File: src/rtl/rv_mem_arb_if.sv
// rtl/rv_mem_arb_if.sv - core-side request ports and memory-side bus of the arbiter
interface rv_mem_arb_if;
  logic [31:0] i_adr;
  logic        i_re;
  logic [31:0] i_dr;
  logic        i_rdy;
  logic [31:0] d_adr;
  logic        d_re;
  logic [31:0] d_dw;
  logic [3:0]  d_we;
  logic [31:0] d_dr;
  logic        d_rdy;
  logic        m_req;
  logic [31:0] m_adr;
  logic [3:0]  m_we;
  logic [31:0] m_dw;
  logic [31:0] m_dr;
  logic        m_ack;
  logic        err;

  modport slave (
    input  i_adr, i_re, d_adr, d_re, d_dw, d_we, m_dr, m_ack,
    output i_dr, i_rdy, d_dr, d_rdy, m_req, m_adr, m_we, m_dw, err
  );

  modport master (
    output i_adr, i_re, d_adr, d_re, d_dw, d_we, m_dr, m_ack,
    input  i_dr, i_rdy, d_dr, d_rdy, m_req, m_adr, m_we, m_dw, err
  );
endinterface

File: src/rtl/rv_mem_arb.sv
// rtl/rv_mem_arb.sv - single-port memory arbiter for instruction/data requests
// Data access is always issued before instruction access; both sides complete together in DONE.
module rv_mem_arb #(
  parameter int          TMO    = 255,
  parameter logic [31:0] MTBASE = 32'hffff8000
) (
  input logic          clk,
  input logic          xreset,
  rv_mem_arb_if.slave  bus
);
  localparam int CW = $clog2(TMO + 1);

  typedef enum logic [1:0] {IDLE, DACC, IACC, DONE} state_t;

  state_t      state, state_nx;
  logic        ilat;
  logic [31:0] dadr_q, ddw_q, iadr_q;
  logic [3:0]  dwe_q;
  logic [31:0] dhold, ihold;
  logic [31:0] i_dr_q, d_dr_q;
  logic        err_q;
  logic [CW-1:0] cnt;

  logic dreq, ireq, in_mt, tmo_hit, fin;

  assign dreq    = bus.d_re | (bus.d_we != 4'b0000);
  assign ireq    = bus.i_re;
  // Unsigned difference wraps for addresses below the window, so one compare covers both ends.
  assign in_mt   = (bus.d_adr - MTBASE) < 32'd16;
  assign tmo_hit = (cnt == CW'(TMO - 1));
  assign fin     = bus.m_ack | tmo_hit;

  always_comb begin
    state_nx = state;
    case (state)
      IDLE: begin
        if (dreq && !in_mt) state_nx = DACC;
        else if (ireq)      state_nx = IACC;
        else if (dreq)      state_nx = DONE;
      end
      DACC:    if (fin) state_nx = ilat ? IACC : DONE;
      IACC:    if (fin) state_nx = DONE;
      default: state_nx = IDLE;
    endcase
  end

  always_comb begin
    bus.m_req = 1'b0;
    bus.m_adr = 32'd0;
    bus.m_we  = 4'b0000;
    bus.m_dw  = 32'd0;
    case (state)
      DACC: begin
        bus.m_req = 1'b1;
        bus.m_adr = dadr_q & ~32'h3;
        bus.m_we  = dwe_q;
        bus.m_dw  = ddw_q;
      end
      IACC: begin
        bus.m_req = 1'b1;
        bus.m_adr = iadr_q & ~32'h3;
      end
      default: ;
    endcase
  end

  assign bus.i_rdy = (state == DONE);
  assign bus.d_rdy = (state == DONE);
  assign bus.i_dr  = i_dr_q;
  assign bus.d_dr  = d_dr_q;
  assign bus.err   = err_q;

  always_ff @(posedge clk) begin
    if (!xreset) begin
      state  <= IDLE;
      ilat   <= 1'b0;
      dadr_q <= 32'd0;
      ddw_q  <= 32'd0;
      dwe_q  <= 4'b0000;
      iadr_q <= 32'd0;
      dhold  <= 32'd0;
      ihold  <= 32'd0;
      i_dr_q <= 32'd0;
      d_dr_q <= 32'd0;
      err_q  <= 1'b0;
      cnt    <= '0;
    end else begin
      state <= state_nx;
      case (state)
        IDLE: begin
          ilat   <= ireq;
          dadr_q <= bus.d_adr;
          ddw_q  <= bus.d_dw;
          dwe_q  <= bus.d_we;
          iadr_q <= bus.i_adr;
          cnt    <= '0;
          if (dreq && in_mt) dhold <= 32'd0;
        end
        DACC: begin
          if (fin) begin
            cnt <= '0;
            if (!bus.m_ack)              dhold <= 32'hdeadbeef;
            else if (dwe_q != 4'b0000)   dhold <= 32'd0;
            else                         dhold <= bus.m_dr;
            if (!bus.m_ack) err_q <= 1'b1;
          end else begin
            cnt <= cnt + CW'(1);
          end
        end
        IACC: begin
          if (fin) begin
            cnt   <= '0;
            ihold <= bus.m_ack ? bus.m_dr : 32'hdeadbeef;
            if (!bus.m_ack) err_q <= 1'b1;
          end else begin
            cnt <= cnt + CW'(1);
          end
        end
        default: begin
          i_dr_q <= ihold;
          d_dr_q <= dhold;
        end
      endcase
    end
  end
endmodule
File: src/flat_wrapper.sv
// flat-port wrapper written by rule: the top's interface ports become plain ports
module rv_mem_arb_flat 
#(
  parameter int          TMO    = 255,
  parameter logic [31:0] MTBASE = 32'hffff8000
)
  (clk, xreset, bus_i_adr, bus_i_re, bus_d_adr, bus_d_re, bus_d_dw, bus_d_we, bus_m_dr, bus_m_ack, bus_i_dr, bus_i_rdy, bus_d_dr, bus_d_rdy, bus_m_req, bus_m_adr, bus_m_we, bus_m_dw, bus_err);
  rv_mem_arb_if bus_i ();
  input logic clk;
  input logic xreset;
  input wire logic [$bits(bus_i.i_adr)-1:0] bus_i_adr;
  input wire logic [$bits(bus_i.i_re)-1:0] bus_i_re;
  input wire logic [$bits(bus_i.d_adr)-1:0] bus_d_adr;
  input wire logic [$bits(bus_i.d_re)-1:0] bus_d_re;
  input wire logic [$bits(bus_i.d_dw)-1:0] bus_d_dw;
  input wire logic [$bits(bus_i.d_we)-1:0] bus_d_we;
  input wire logic [$bits(bus_i.m_dr)-1:0] bus_m_dr;
  input wire logic [$bits(bus_i.m_ack)-1:0] bus_m_ack;
  output wire logic [$bits(bus_i.i_dr)-1:0] bus_i_dr;
  output wire logic [$bits(bus_i.i_rdy)-1:0] bus_i_rdy;
  output wire logic [$bits(bus_i.d_dr)-1:0] bus_d_dr;
  output wire logic [$bits(bus_i.d_rdy)-1:0] bus_d_rdy;
  output wire logic [$bits(bus_i.m_req)-1:0] bus_m_req;
  output wire logic [$bits(bus_i.m_adr)-1:0] bus_m_adr;
  output wire logic [$bits(bus_i.m_we)-1:0] bus_m_we;
  output wire logic [$bits(bus_i.m_dw)-1:0] bus_m_dw;
  output wire logic [$bits(bus_i.err)-1:0] bus_err;
  assign bus_i.i_adr = bus_i_adr;
  assign bus_i.i_re = bus_i_re;
  assign bus_i.d_adr = bus_d_adr;
  assign bus_i.d_re = bus_d_re;
  assign bus_i.d_dw = bus_d_dw;
  assign bus_i.d_we = bus_d_we;
  assign bus_i.m_dr = bus_m_dr;
  assign bus_i.m_ack = bus_m_ack;
  assign bus_i_dr = bus_i.i_dr;
  assign bus_i_rdy = bus_i.i_rdy;
  assign bus_d_dr = bus_i.d_dr;
  assign bus_d_rdy = bus_i.d_rdy;
  assign bus_m_req = bus_i.m_req;
  assign bus_m_adr = bus_i.m_adr;
  assign bus_m_we = bus_i.m_we;
  assign bus_m_dw = bus_i.m_dw;
  assign bus_err = bus_i.err;
  rv_mem_arb #(.TMO(TMO), .MTBASE(MTBASE)) u_core (.clk(clk), .xreset(xreset), .bus(bus_i));
endmodule
File: config.mk
export PLATFORM = ihp-sg13g2
export DESIGN_NAME = rv_mem_arb_flat
export DESIGN_NICKNAME = d
export VERILOG_FILES = /design/src/rtl/rv_mem_arb_if.sv /design/src/rtl/rv_mem_arb.sv /design/src/flat_wrapper.sv
export SDC_FILE = /design/constraint.sdc
export NUM_CORES = 1
export LEC_CHECK = 0
export BUFFER_PORTS_ARGS = -buffer_cell sg13g2_buf_2
export CAP_MARGIN = 10
export CORE_AREA = 18 18 203 206
export CTS_CLUSTER_DIAMETER = 100
export DETAILED_ROUTE_END_ITERATION = 8
export DIE_AREA = 0 0 221 224
export GPL_ROUTABILITY_DRIVEN = 0
export HOLD_SLACK_MARGIN = 0.05
export PLACE_DENSITY_LB_ADDON = 0.08
export SLEW_MARGIN = 30
export SYNTH_ARGS = -nofsm -noshare
export SYNTH_HDL_FRONTEND = slang
export SYNTH_SLANG_ARGS = --single-unit
File: constraint.sdc
create_clock -name clk -period 2 [get_ports clk]
set_input_delay 0.1 -clock clk [delete_from_list [all_inputs] [get_ports clk]]
set_output_delay 0.1 -clock clk [all_outputs]
set_load 0.05 [all_outputs]
==> run summary, run 1 <==
status = finished clean
Max-Cap Viols = 0
kind of critical path = reg -> out
Die Area = 49500 um^2
core area = 34140 um^2
Setup TNS = 0 ns
first-pass GRT wire length = 76310 um
VDD IR-drop max = 0.009419 V
total CTS buffers = 39
HP Class = in -> reg
post-synthesis instance total = 1214
routed vias/inst = 5.529
drt pass-1 iters = 5
area occupied by multi-input gates = 6688 um^2
type of destination of the critical path = output port
Post-layout nets = 2057
Syn Std Cell Area = 19840 um^2
share of layout cells above drive strength 1 = 16.87%
Starting Density = 58.13%
crit path capture = bus_m_adr[4]
CTS root buf = buf_8
Final Hold Fails = 0
Setup violations, final = 0
syn_area_per_cell = 16.35 um^2
initial antenna violation count = 0
r2r endpoint = u_core.ihold[3]
max-fanout violation count = 0
Port Buffers = 266
final worst-path cycle share = 92.42%
Routed WL = 49880 um
clock latency on the worst-skew pair = 0.29 ns
reg2reg path depth = 7
Worst Min Path Start = bus_m_dr[1]
clock slew at reported path FFs = 0.02 ns
slew at the pin with the worst max-slew slack = 0.4360 ns
synthesized flop and latch total = 236
Worst Skew = 0.007587 ns
GRT Total Usage = 13.07%
IO Pins = 273
PD cells = 497.0 nW/um^2
worst-path fanout max = 8
Pins Over Slew Limit = 0
post-CTS setup buffers = 0
routed wl Metal4 = 2410 um
CTS tree = built
drt wl/cell = 25.97 um
Starting DRT DRC Count = 627
Setup crit start = u_core.state[1]
CTS max path bufs = 3
FMAX = 541.0 MHz
Seq/Total Area, Yosys = 58.27%
relative max-transition margin = 82.61%
global route overflow = 0
startpoint types = register
Metal2 WL = 26780 um
diode count = 0
sequential cell area = 11560 um^2
antenna viol nets, final = 0
Sink Count = 236
Die Wd = 221 um
Final min period = 1.848 ns
Design Area, Final = 27660 um^2
Placement Cell Area = 23870 um^2
pin count of the biggest net entering global routing = 9
area grow syn2layout = 39.39%
worst reg2reg startpoint = u_core.cnt[0]
Metal3 wire length = 20640 um
r2r setup slk = 0.42 ns
DR vias = 10622
Arr. time, crit path = 1.75 ns
Die H = 224 um
Worst Path Required = 1.90 ns
RSZ-0062 raised after global routing = no
Lkg Pwr = 0.6195 uW
Synth warnings = 1
synth unique cells = 33
TAP cells = 0
Fillers = 1291
post-DP HPWL = 35550 um
DRC = 0
Rows = 49
H-tree lvl count = 3
vias in the first global route = 10714
==> cell usage after synthesis <==
| cell | count | area share [%] |
|---|---|---|
| tielo | 1 | 0.037 |
| nor2_1 | 19 | 0.69 |
| buf_8 | 6 | 0.71 |
| nor4_1 | 5 | 0.27 |
| nand3_1 | 6 | 0.27 |
| nand2b_1 | 5 | 0.23 |
| buf_4 | 8 | 0.59 |
| a221oi_1 | 1 | 0.073 |
| buf_1 | 52 | 1.9 |
| nand2_1 | 335 | 12 |
| buf_16 | 4 | 0.91 |
| a21oi_2 | 1 | 0.073 |
| tiehi | 1 | 0.037 |
| nor3_2 | 1 | 0.082 |
| xor2_1 | 5 | 0.37 |
| and2_1 | 65 | 3.0 |
| nor4_2 | 1 | 0.11 |
| a22oi_1 | 39 | 2.1 |
| nand2_2 | 2 | 0.11 |
| or4_1 | 4 | 0.29 |
| and4_1 | 2 | 0.15 |
| inv_1 | 91 | 2.5 |
| or2_1 | 4 | 0.18 |
| a21o_1 | 1 | 0.064 |
| dfrbpq_1 | 236 | 58 |
| o21ai_1 | 89 | 4.1 |
| nand2b_2 | 1 | 0.073 |
| xnor2_1 | 2 | 0.15 |
| a21oi_1 | 187 | 8.5 |
| nor2b_1 | 2 | 0.091 |
| nand4_1 | 6 | 0.33 |
| buf_2 | 30 | 1.4 |
| nor3_1 | 2 | 0.091 |
==> flip-flops by register name, indices dropped and copies added (netlist names) <==
register	flops
u_core.ilat	1
u_core.dadr_q	30
u_core.ihold	32
u_core.cnt	8
u_core.iadr_q	30
u_core.bus.d_dr	32
u_core.bus.err	1
u_core.dhold	32
u_core.state	2
u_core.bus.i_dr	32
u_core.dwe_q	4
u_core.ddw_q	32
==> metal layers <==
layer | up-vias | GRT usage, % | part of all wire [%]
Metal1 | 5300 | - | -
Metal2 | 4898 | 34.35 | 54
Metal3 | 416 | 19.17 | 41
Metal4 | 8 | 0.2523 | 4.8
Metal5 | - | 0 | 0.11
==> worst min path at each step <==
stage	slack, ns	cells past startpoint	end
after global placement	0.27	3	u_core.ddw_q[12]
after detailed placement	0.27	3	u_core.dhold[24]
after floorplan	0.20	2	u_core.dhold[14]
after global routing	0.06	3	u_core.ihold[1]
after CTS	0.05	3	u_core.ihold[19]
final	0.08	3	u_core.ihold[1]
==> per-stage QoR <==
stage / utilization [%] / instances / total power (uW) / setup slack (ns) / hold slack (ns)
floorplan: - / 1450 / 8827 / 0.8998 / 0.1955
global placement: 69.93 / 1750 / 9418 / 0.4075 / 0.2715
detailed placement: 69.93 / 1750 / 9484 / 0.3780 / 0.2738
CTS: 80.96 / 1920 / 13660 / 0.04823 / 0.05186
global route: 81.02 / 1921 / 14170 / 0.03913 / 0.05828
finish: 81.02 / 1921 / 13750 / 0.1517 / 0.07961
==> logic make-up (layout without fill, tap and decap cells) <==
kind of cell           count (synthesis)  count (layout)  synth area share (%)
AO/OA/AOI/OAI                        318             318                 14.96
AND/OR/NAND/NOR                      460             460                 18.21
flip-flops                           236             236                 58.27
XOR/XNOR                               7               7                0.5121
other                                  2             238               0.07315
buffers and inverters                191             662                 7.983
==> cells in the final DEF (no fill, tap or decap), drive strengths merged, types with 6 or more instances in the layout <==
cell type and instances:
nor4 6, nand2 337, a22oi 39, dlygate4sd3 129, dfrbpq 236, nand4 6
nor2 19, a21oi 188, and2 65, nand2b 6, buf 441, nand3 6
tiehi 236, o21ai 89, inv 92
==> report_power, final <==
| part | total (uW) | internal, uW | switching (uW) |
|---|---|---|---|
| logic | 2440 | 812 | 1630 |
| clock network | 4030 | 2660 | 1380 |
| registers | 7280 | 7090 | 187 |
| total | 13700 | 10600 | 3190 |
==> repair_timing <==
item,in CTS,in global routing
setup endpoints to repair,0,8
hold buffers,128,1
resized for setup,0,2
endpoints found under the hold margin,135,1
==> worst max-delay path, stage by stage, from the launching register on <==
cell and delay [ns]:
dfrbpq_1 0.20, buf_1 0.17, nor2b_2 0.21, buf_2 0.19
buf_1 0.19, buf_2 0.18, a22oi_1 0.10, inv_1 0.05
buf_2 0.15
==> cell type report <==
cell class | instances | share of cell area, %
clock buffers | 41 | 6.015
clock inverters | 1 | 0.03936
inverters | 91 | 1.791
multi-input cells | 785 | 24.18
flip-flops and latches | 236 | 41.80
tie cells | 238 | 6.245
repair buffers | 529 | 19.93
Note: power is estimated with default switching activity, not from simulation.
==> inputs of run 2 (changes only) <==
- SETUP_SLACK_MARGIN: default -> 0.3
==> run 2 against run 1 <==
Cell count up 0.36%. Worst hold slack worse by 0.00066 ns. Clock-buffer cell count is the same. Critical path depth unchanged. Sequential share of layout area shrank 0.19 points. Power rose by 0.35%. Cell area up 0.46%. Routed wire length is 0.55% higher. Global-route usage about the same. Critical path type unchanged. Largest cell class unchanged.
==> run summary, run 2 (synthesis results as in run 1) <==
status = finished clean (unchanged)
DRC = 0 (unchanged)
Final min period = 1.607 ns (was 1.848 ns)
RSZ-0062 raised after global routing = no (unchanged)
worst-path fanout max = 8 (unchanged)
total CTS buffers = 39 (unchanged)
H-tree lvl count = 3 (unchanged)
Placement Cell Area = 23870 um^2 (unchanged)
Min Hold Slack = 0.07895 ns (was 0.07961 ns)
drt pass-1 iters = 5 (unchanged)
Metal3 wire length = 20740 um (was 20640 um)
antenna viol nets, final = 0 (unchanged)
IO Pins = 273 (unchanged)
Worst Path Required = 1.90 ns (about the same)
Setup violations, final = 0 (unchanged)
GRT Total Usage = 13.07% (about the same)
Sink Count = 236 (unchanged)
core area = 34140 um^2 (unchanged)
type of destination of the critical path = output port (unchanged)
routed wl Metal4 = 2563 um (was 2410 um)
global route overflow = 0 (unchanged)
slew at the pin with the worst max-slew slack = 0.2921 ns (was 0.4360 ns)
Post-layout nets = 2064 (was 2057)
Lkg Pwr = 0.6141 uW (was 0.6195 uW)
Die Area = 49500 um^2 (unchanged)
Worst Skew = 0.004368 ns (was 0.007587 ns)
Die Wd = 221 um (unchanged)
diode count = 0 (unchanged)
share of layout cells above drive strength 1 = 17.58% (was 16.87%)
pin count of the biggest net entering global routing = 9 (unchanged)
most common cell after layout, fill and taps aside = nand2_1 (unchanged)
Starting DRT DRC Count = 676 (was 627)
VDD IR-drop max = 0.009478 V (was 0.009419 V)
Metal2 WL = 26770 um (was 26780 um)
final worst-path cycle share = 80.37% (was 92.42%)
clock slew at reported path FFs = 0.02 ns (about the same)
Port Buffers = 266 (unchanged)
DR vias = 10658 (was 10622)
Design Area, Final = 27790 um^2 (was 27660 um^2)
Placed Cells = 1750 (unchanged)
kind of critical path = reg -> out (unchanged)
vias in the first global route = 10727 (was 10714)
Rows = 49 (unchanged)
clock latency on the worst-skew pair = 0.29 ns (about the same)
CTS tree = built (unchanged)
area occupied by multi-input gates = 6710 um^2 (was 6688 um^2)
Max-Cap Viols = 0 (unchanged)
CTS max path bufs = 3 (unchanged)
Fillers = 1281 (was 1291)
sequential cell area = 11560 um^2 (unchanged)
HP Class = in -> reg (unchanged)
Arr. time, crit path = 1.51 ns (was 1.75 ns)
Die H = 224 um (unchanged)
max-fanout violation count = 0 (unchanged)
Routed WL = 50160 um (was 49880 um)
Final Hold Fails = 0 (unchanged)
Non-Filler Instances = 1928 (was 1921)
initial antenna violation count = 0 (unchanged)
TAP cells = 0 (unchanged)
routed vias/inst = 5.528 (was 5.529)
drt wl/cell = 26.02 um (was 25.97 um)
startpoint types = register (unchanged)
PD cells = 496.5 nW/um^2 (was 497.0 nW/um^2)
Starting Density = 58.13% (unchanged)
Pins Over Slew Limit = 0 (unchanged)
area grow syn2layout = 40.03% (was 39.39%)
r2r setup slk = 0.47 ns (was 0.42 ns)
post-DP HPWL = 35550 um (unchanged)
relative max-transition margin = 88.35% (was 82.61%)
Setup TNS = 0 ns (unchanged)
commonest cells after routing, fill and taps aside = nand2_1 (335), buf_2 (280), dfrbpq_1 (236), tiehi (236), a21oi_1 (187) (was nand2_1 (335), buf_2 (274), dfrbpq_1 (236), tiehi (236), a21oi_1 (187))
FMAX = 622.2 MHz (was 541.0 MHz)
first-pass GRT wire length = 76410 um (was 76310 um)
CTS root buf = buf_8 (unchanged)
run 2: through the flow:
stage                     util (%)  total power (uW)  setup slack [ns]
final                        81.39             13800            0.3927
after global routing         81.39             14220            0.2912
after CTS                    81.06             13670            0.2975
after detailed placement     69.93              9484            0.3780
after global placement       69.93              9418            0.4075
after floorplan                  -              8827            0.8998
run 2: metal layers:
layer / vias to the layer above / part of all wire, % / GRT usage (%)
Metal1: 5313 / - / -
Metal2: 4888 / 53 / 34.25
Metal3: 449 / 41 / 19.27
Metal4: 8 / 5.1 / 0.2436
Metal5: - / 0.18 / 0
run 2: worst paths after layout:
kind,from,end,depth (start not counted)
worst max-delay path,u_core.state[1],bus_m_adr[10],8
worst min-delay path,bus_m_dr[1],u_core.ihold[1],3
worst max register to register,u_core.state[0],u_core.iadr_q[6],7
worst min register to register,u_core.ihold[9],u_core.ihold[9],2
run 2: layout make-up:
cell class / instances / area share [%]
inverters: 91 / 1.783
tie cells: 238 / 6.216
repair buffers: 536 / 20.22
clock inverters: 1 / 0.03918
clock buffers: 41 / 5.988
multi-input cells: 785 / 24.15
flip-flops and latches: 236 / 41.61
run 2: power by group:
part	total (uW)	internal, uW	switching, uW
Sequential	7280	7090	187
Clock	4030	2660	1380
Combinational	2490	847	1640
Total	13800	10600	3200
run 2: critical path, stage by stage (launching register included):
cell and delay [ns]:
dfrbpq_1 0.22, buf_2 0.15, nor2b_2 0.13, buf_4 0.14, buf_2 0.14, buf_4 0.15
a22oi_1 0.10, inv_1 0.06, buf_2 0.15
run 2: repair_timing:
item / CTS / global route
endpoints found under the hold margin: 135 / 1
resized for setup: 8 / 14
endpoints found under the setup margin: 32 / 60
pin swaps: 0 / 1
hold buffers: 128 / 1
setup buffers: 1 / 6
gates cloned: 0 / 0
==> inputs of run 3 (changes only) <==
- CORE_AREA: 18 18 203 206 -> 18 18 221 224
- DIE_AREA: 0 0 221 224 -> 0 0 239 242
- clock period: 2 -> 1.4 ns (I/O delays scaled with it)
==> run 3 against run 2 <==
Non-clock buffer count increased by 88. First-iteration DRC count increased by 14%. Register-to-register slack worse by 0.29 ns. Critical path depth grew 3. Clock skew is 0.0051 ns higher. Flip-flop and latch count is the same. Routed wire length rose by 5.3%. Worst setup slack worse by 0.22 ns. Cell count increased by 4.6%. Die area increased by 17%. Clock-buffer cell count did not move. Global-route usage down 1.7 points. Critical path type is now reg -> reg. Largest power group unchanged. Highest routed layer unchanged.
==> run summary, run 3 (synthesis results as in run 1) <==
DR vias = 10735 (was 10658)
drt pass-1 iters = 5 (unchanged)
routed vias/inst = 5.325 (was 5.528)
final worst-path cycle share = 87.38%
CP Cell Sequence = buf_1 -> buf_2 -> buf_8 -> nand2_2 -> buf_2 -> buf_8 -> and4_1 -> buf_2 -> nand2_2 -> xor2_1 -> nor2_1 (was buf_2 -> nor2b_2 -> buf_4 -> buf_2 -> buf_4 -> a22oi_1 -> inv_1 -> buf_2)
GRT Total Usage = 11.33% (was 13.07%)
Starting DRT DRC Count = 774 (was 676)
r2r setup slk = 0.18 ns (was 0.47 ns)
Setup TNS = 0 ns (unchanged)
H-tree lvl count = 3 (unchanged)
Rows = 54 (was 49)
clock slew at reported path FFs = 0.03 ns (was 0.02 ns)
Worst Path Required = 1.57 ns (was 1.90 ns)
startpoint types = register (unchanged)
Port Buffers = 266 (unchanged)
PD cells = 690.1 nW/um^2 (was 496.5 nW/um^2)
post-DP HPWL = 36320 um (was 35550 um)
FMAX = 817.5 MHz
Sw Pwr = 4989 uW (was 3205 uW)
commonest cells after routing, fill and taps aside = nand2_1 (305), buf_2 (237), tiehi (236) (was nand2_1 (335), buf_2 (280), dfrbpq_1 (236), tiehi (236), a21oi_1 (187))
CTS tree = built (unchanged)
antenna viol nets, final = 0 (unchanged)
RSZ-0062 raised after global routing = yes (was no)
kind of critical path = reg -> reg (was reg -> out)
IO Pins = 273 (unchanged)
Clock Power Share = 26.8% (was 29.2%)
Die Wd = 239 um (was 221 um)
relative max-transition margin = 83.44% (was 88.35%)
delay-heaviest family, CP = buffers and inverters (unchanged)
clock latency on the worst-skew pair = 0.30 ns (was 0.29 ns)
type of destination of the critical path = register (was output port)
pin count of the biggest net entering global routing = 9 (unchanged)
Die H = 242 um (was 224 um)
Setup WS pre-CTS = 0.02725 ns (was 0.3780 ns)
status = finished clean (unchanged)
most common cell after layout, fill and taps aside = nand2_1 (unchanged)
CP max stage cell = dfrbpq_2 (was dfrbpq_1)
area grow syn2layout = 58.60% (was 40.03%)
core area = 41350 um^2 (was 34140 um^2)
Final min period = 1.223 ns
diode count = 0 (unchanged)
TAP cells = 0 (unchanged)
share of power burned in combinational logic = 25.4% (was 18.0%)
Sink Count = 236 (unchanged)
total CTS buffers = 39 (unchanged)
Starting Density = 47.99% (was 58.13%)
Setup violations, final = 0 (unchanged)
Max-Cap Viols = 0 (unchanged)
max-fanout violation count = 0 (unchanged)
Worst Skew = 0.009447 ns (was 0.004368 ns)
Lkg Pwr = 0.9283 uW (was 0.6141 uW)
HP Class = in -> reg (unchanged)
Int Pwr = 16730 uW (was 10590 uW)
max incr delay on CP = 0.19 ns (was 0.22 ns)
global route overflow = 0 (unchanged)
drt wl/cell = 26.21 um (was 26.02 um)
share of layout cells above drive strength 1 = 27.18% (was 17.58%)
slew at the pin with the worst max-slew slack = 0.4151 ns (was 0.2921 ns)
Final Hold Fails = 0 (unchanged)
vias in the first global route = 10712 (was 10727)
worst-path fanout max = 4 (was 8)
Crit path top cell by count = buf_2 (unchanged)
VDD IR-drop max = 0.01960 V (was 0.009478 V)
CTS root buf = buf_8 (unchanged)
Routed WL = 52830 um (was 50160 um)
Setup WS post-layout = 0.1767 ns (was 0.3927 ns)
first-pass GRT wire length = 76490 um (was 76410 um)
CTS max path bufs = 3 (unchanged)
DRC = 0 (unchanged)
Die Area = 57840 um^2 (was 49500 um^2)
crit path buf inv count = 6 (unchanged)
Sw Share = 22.97% (was 23.23%)
initial antenna violation count = 0 (unchanged)
Pins Over Slew Limit = 0 (unchanged)
Post-layout nets = 2152 (was 2064)
Flop pwr share = 47.8% (was 52.7%)
Arr. time, crit path = 1.39 ns (was 1.51 ns)
[run 3: changes by cell type in the layout (fill, tap and decap cells not counted), moves of 13 or more]
cell,previous run,this run
nand2_2,2,32
buf_8,9,135
buf_2,280,237
a21oi_1,187,159
buf_16,32,48
nand2_1,335,305
buf_4,7,20
and2_2,0,19
buf_1,120,95
and2_1,65,46
a21oi_2,1,29
[run 3: repair_timing]
action,CTS,global route
pin swaps,47,51
endpoints found under the hold margin,139,0
resized for setup,253,202
endpoints found under the setup margin,239,270
setup buffers,39,36
hold buffers,130,0
[run 3: worst paths after layout]
kind | startpoint | to | cells after the start
worst max register to register | u_core.state[0] | u_core.cnt[4] | 11
worst max-delay path | u_core.state[0] | u_core.cnt[4] | 11
worst min-delay path | bus_d_adr[5] | u_core.state[1] | 4
worst min register to register | u_core.bus.err | u_core.bus.err | 2
[run 3: layer usage]
layer | wire, um | GRT usage, % | part of all wire (%) | vias up
Metal1 | - | - | - | 5516
Metal2 | 29150 | 29.76 | 55 | 4899
Metal3 | 21550 | 16.78 | 41 | 314
Metal4 | 2113 | 0.3417 | 4.0 | 6
Metal5 | 23 | 0 | 0.044 | -
[run 3: worst min-delay path, stage by stage]
cell and delay [ns]:
buf_2 0.07, nor4_2 0.06, nand3_1 0.06, a221oi_1 0.08
[run 3: cell type report]
cell class,instances,area (um^2)
Timing Repair Buffer,624,8950
Sequential cell,236,11580
Clock buffer,41,1664
Multi-Input combinational cell,785,7036
Clock inverter,1,10.89
Fill cell,1689,9874
Tie cell,238,1727
Inverter,91,508.0
[run 3: per-stage QoR]
step / instances / total power, uW / utilization, % / hold slack, ns / instance area [um^2]
floorplan: 1450 / 12610 / - / 0.1655 / 21560
global placement: 1769 / 13690 / 58.65 / 0.2399 / 24250
detailed placement: 1769 / 13750 / 58.65 / 0.2434 / 24250
CTS: 1980 / 20790 / 72.51 / 0.06656 / 29980
global route: 2016 / 22400 / 76.12 / 0.07268 / 31470
finish: 2016 / 21720 / 76.12 / 0.08758 / 31470
[run 3: power groups by stage]
stage	combinational, uW	clock (uW)	sequential (uW)
6_report	5520	5810	10400
5_1_grt	5880	6090	10400
4_1_cts	4570	5850	10400
3_5_place_dp	3320	0	10400
3_3_place_gp	3280	0	10400
2_1_floorplan	2220	0	10400
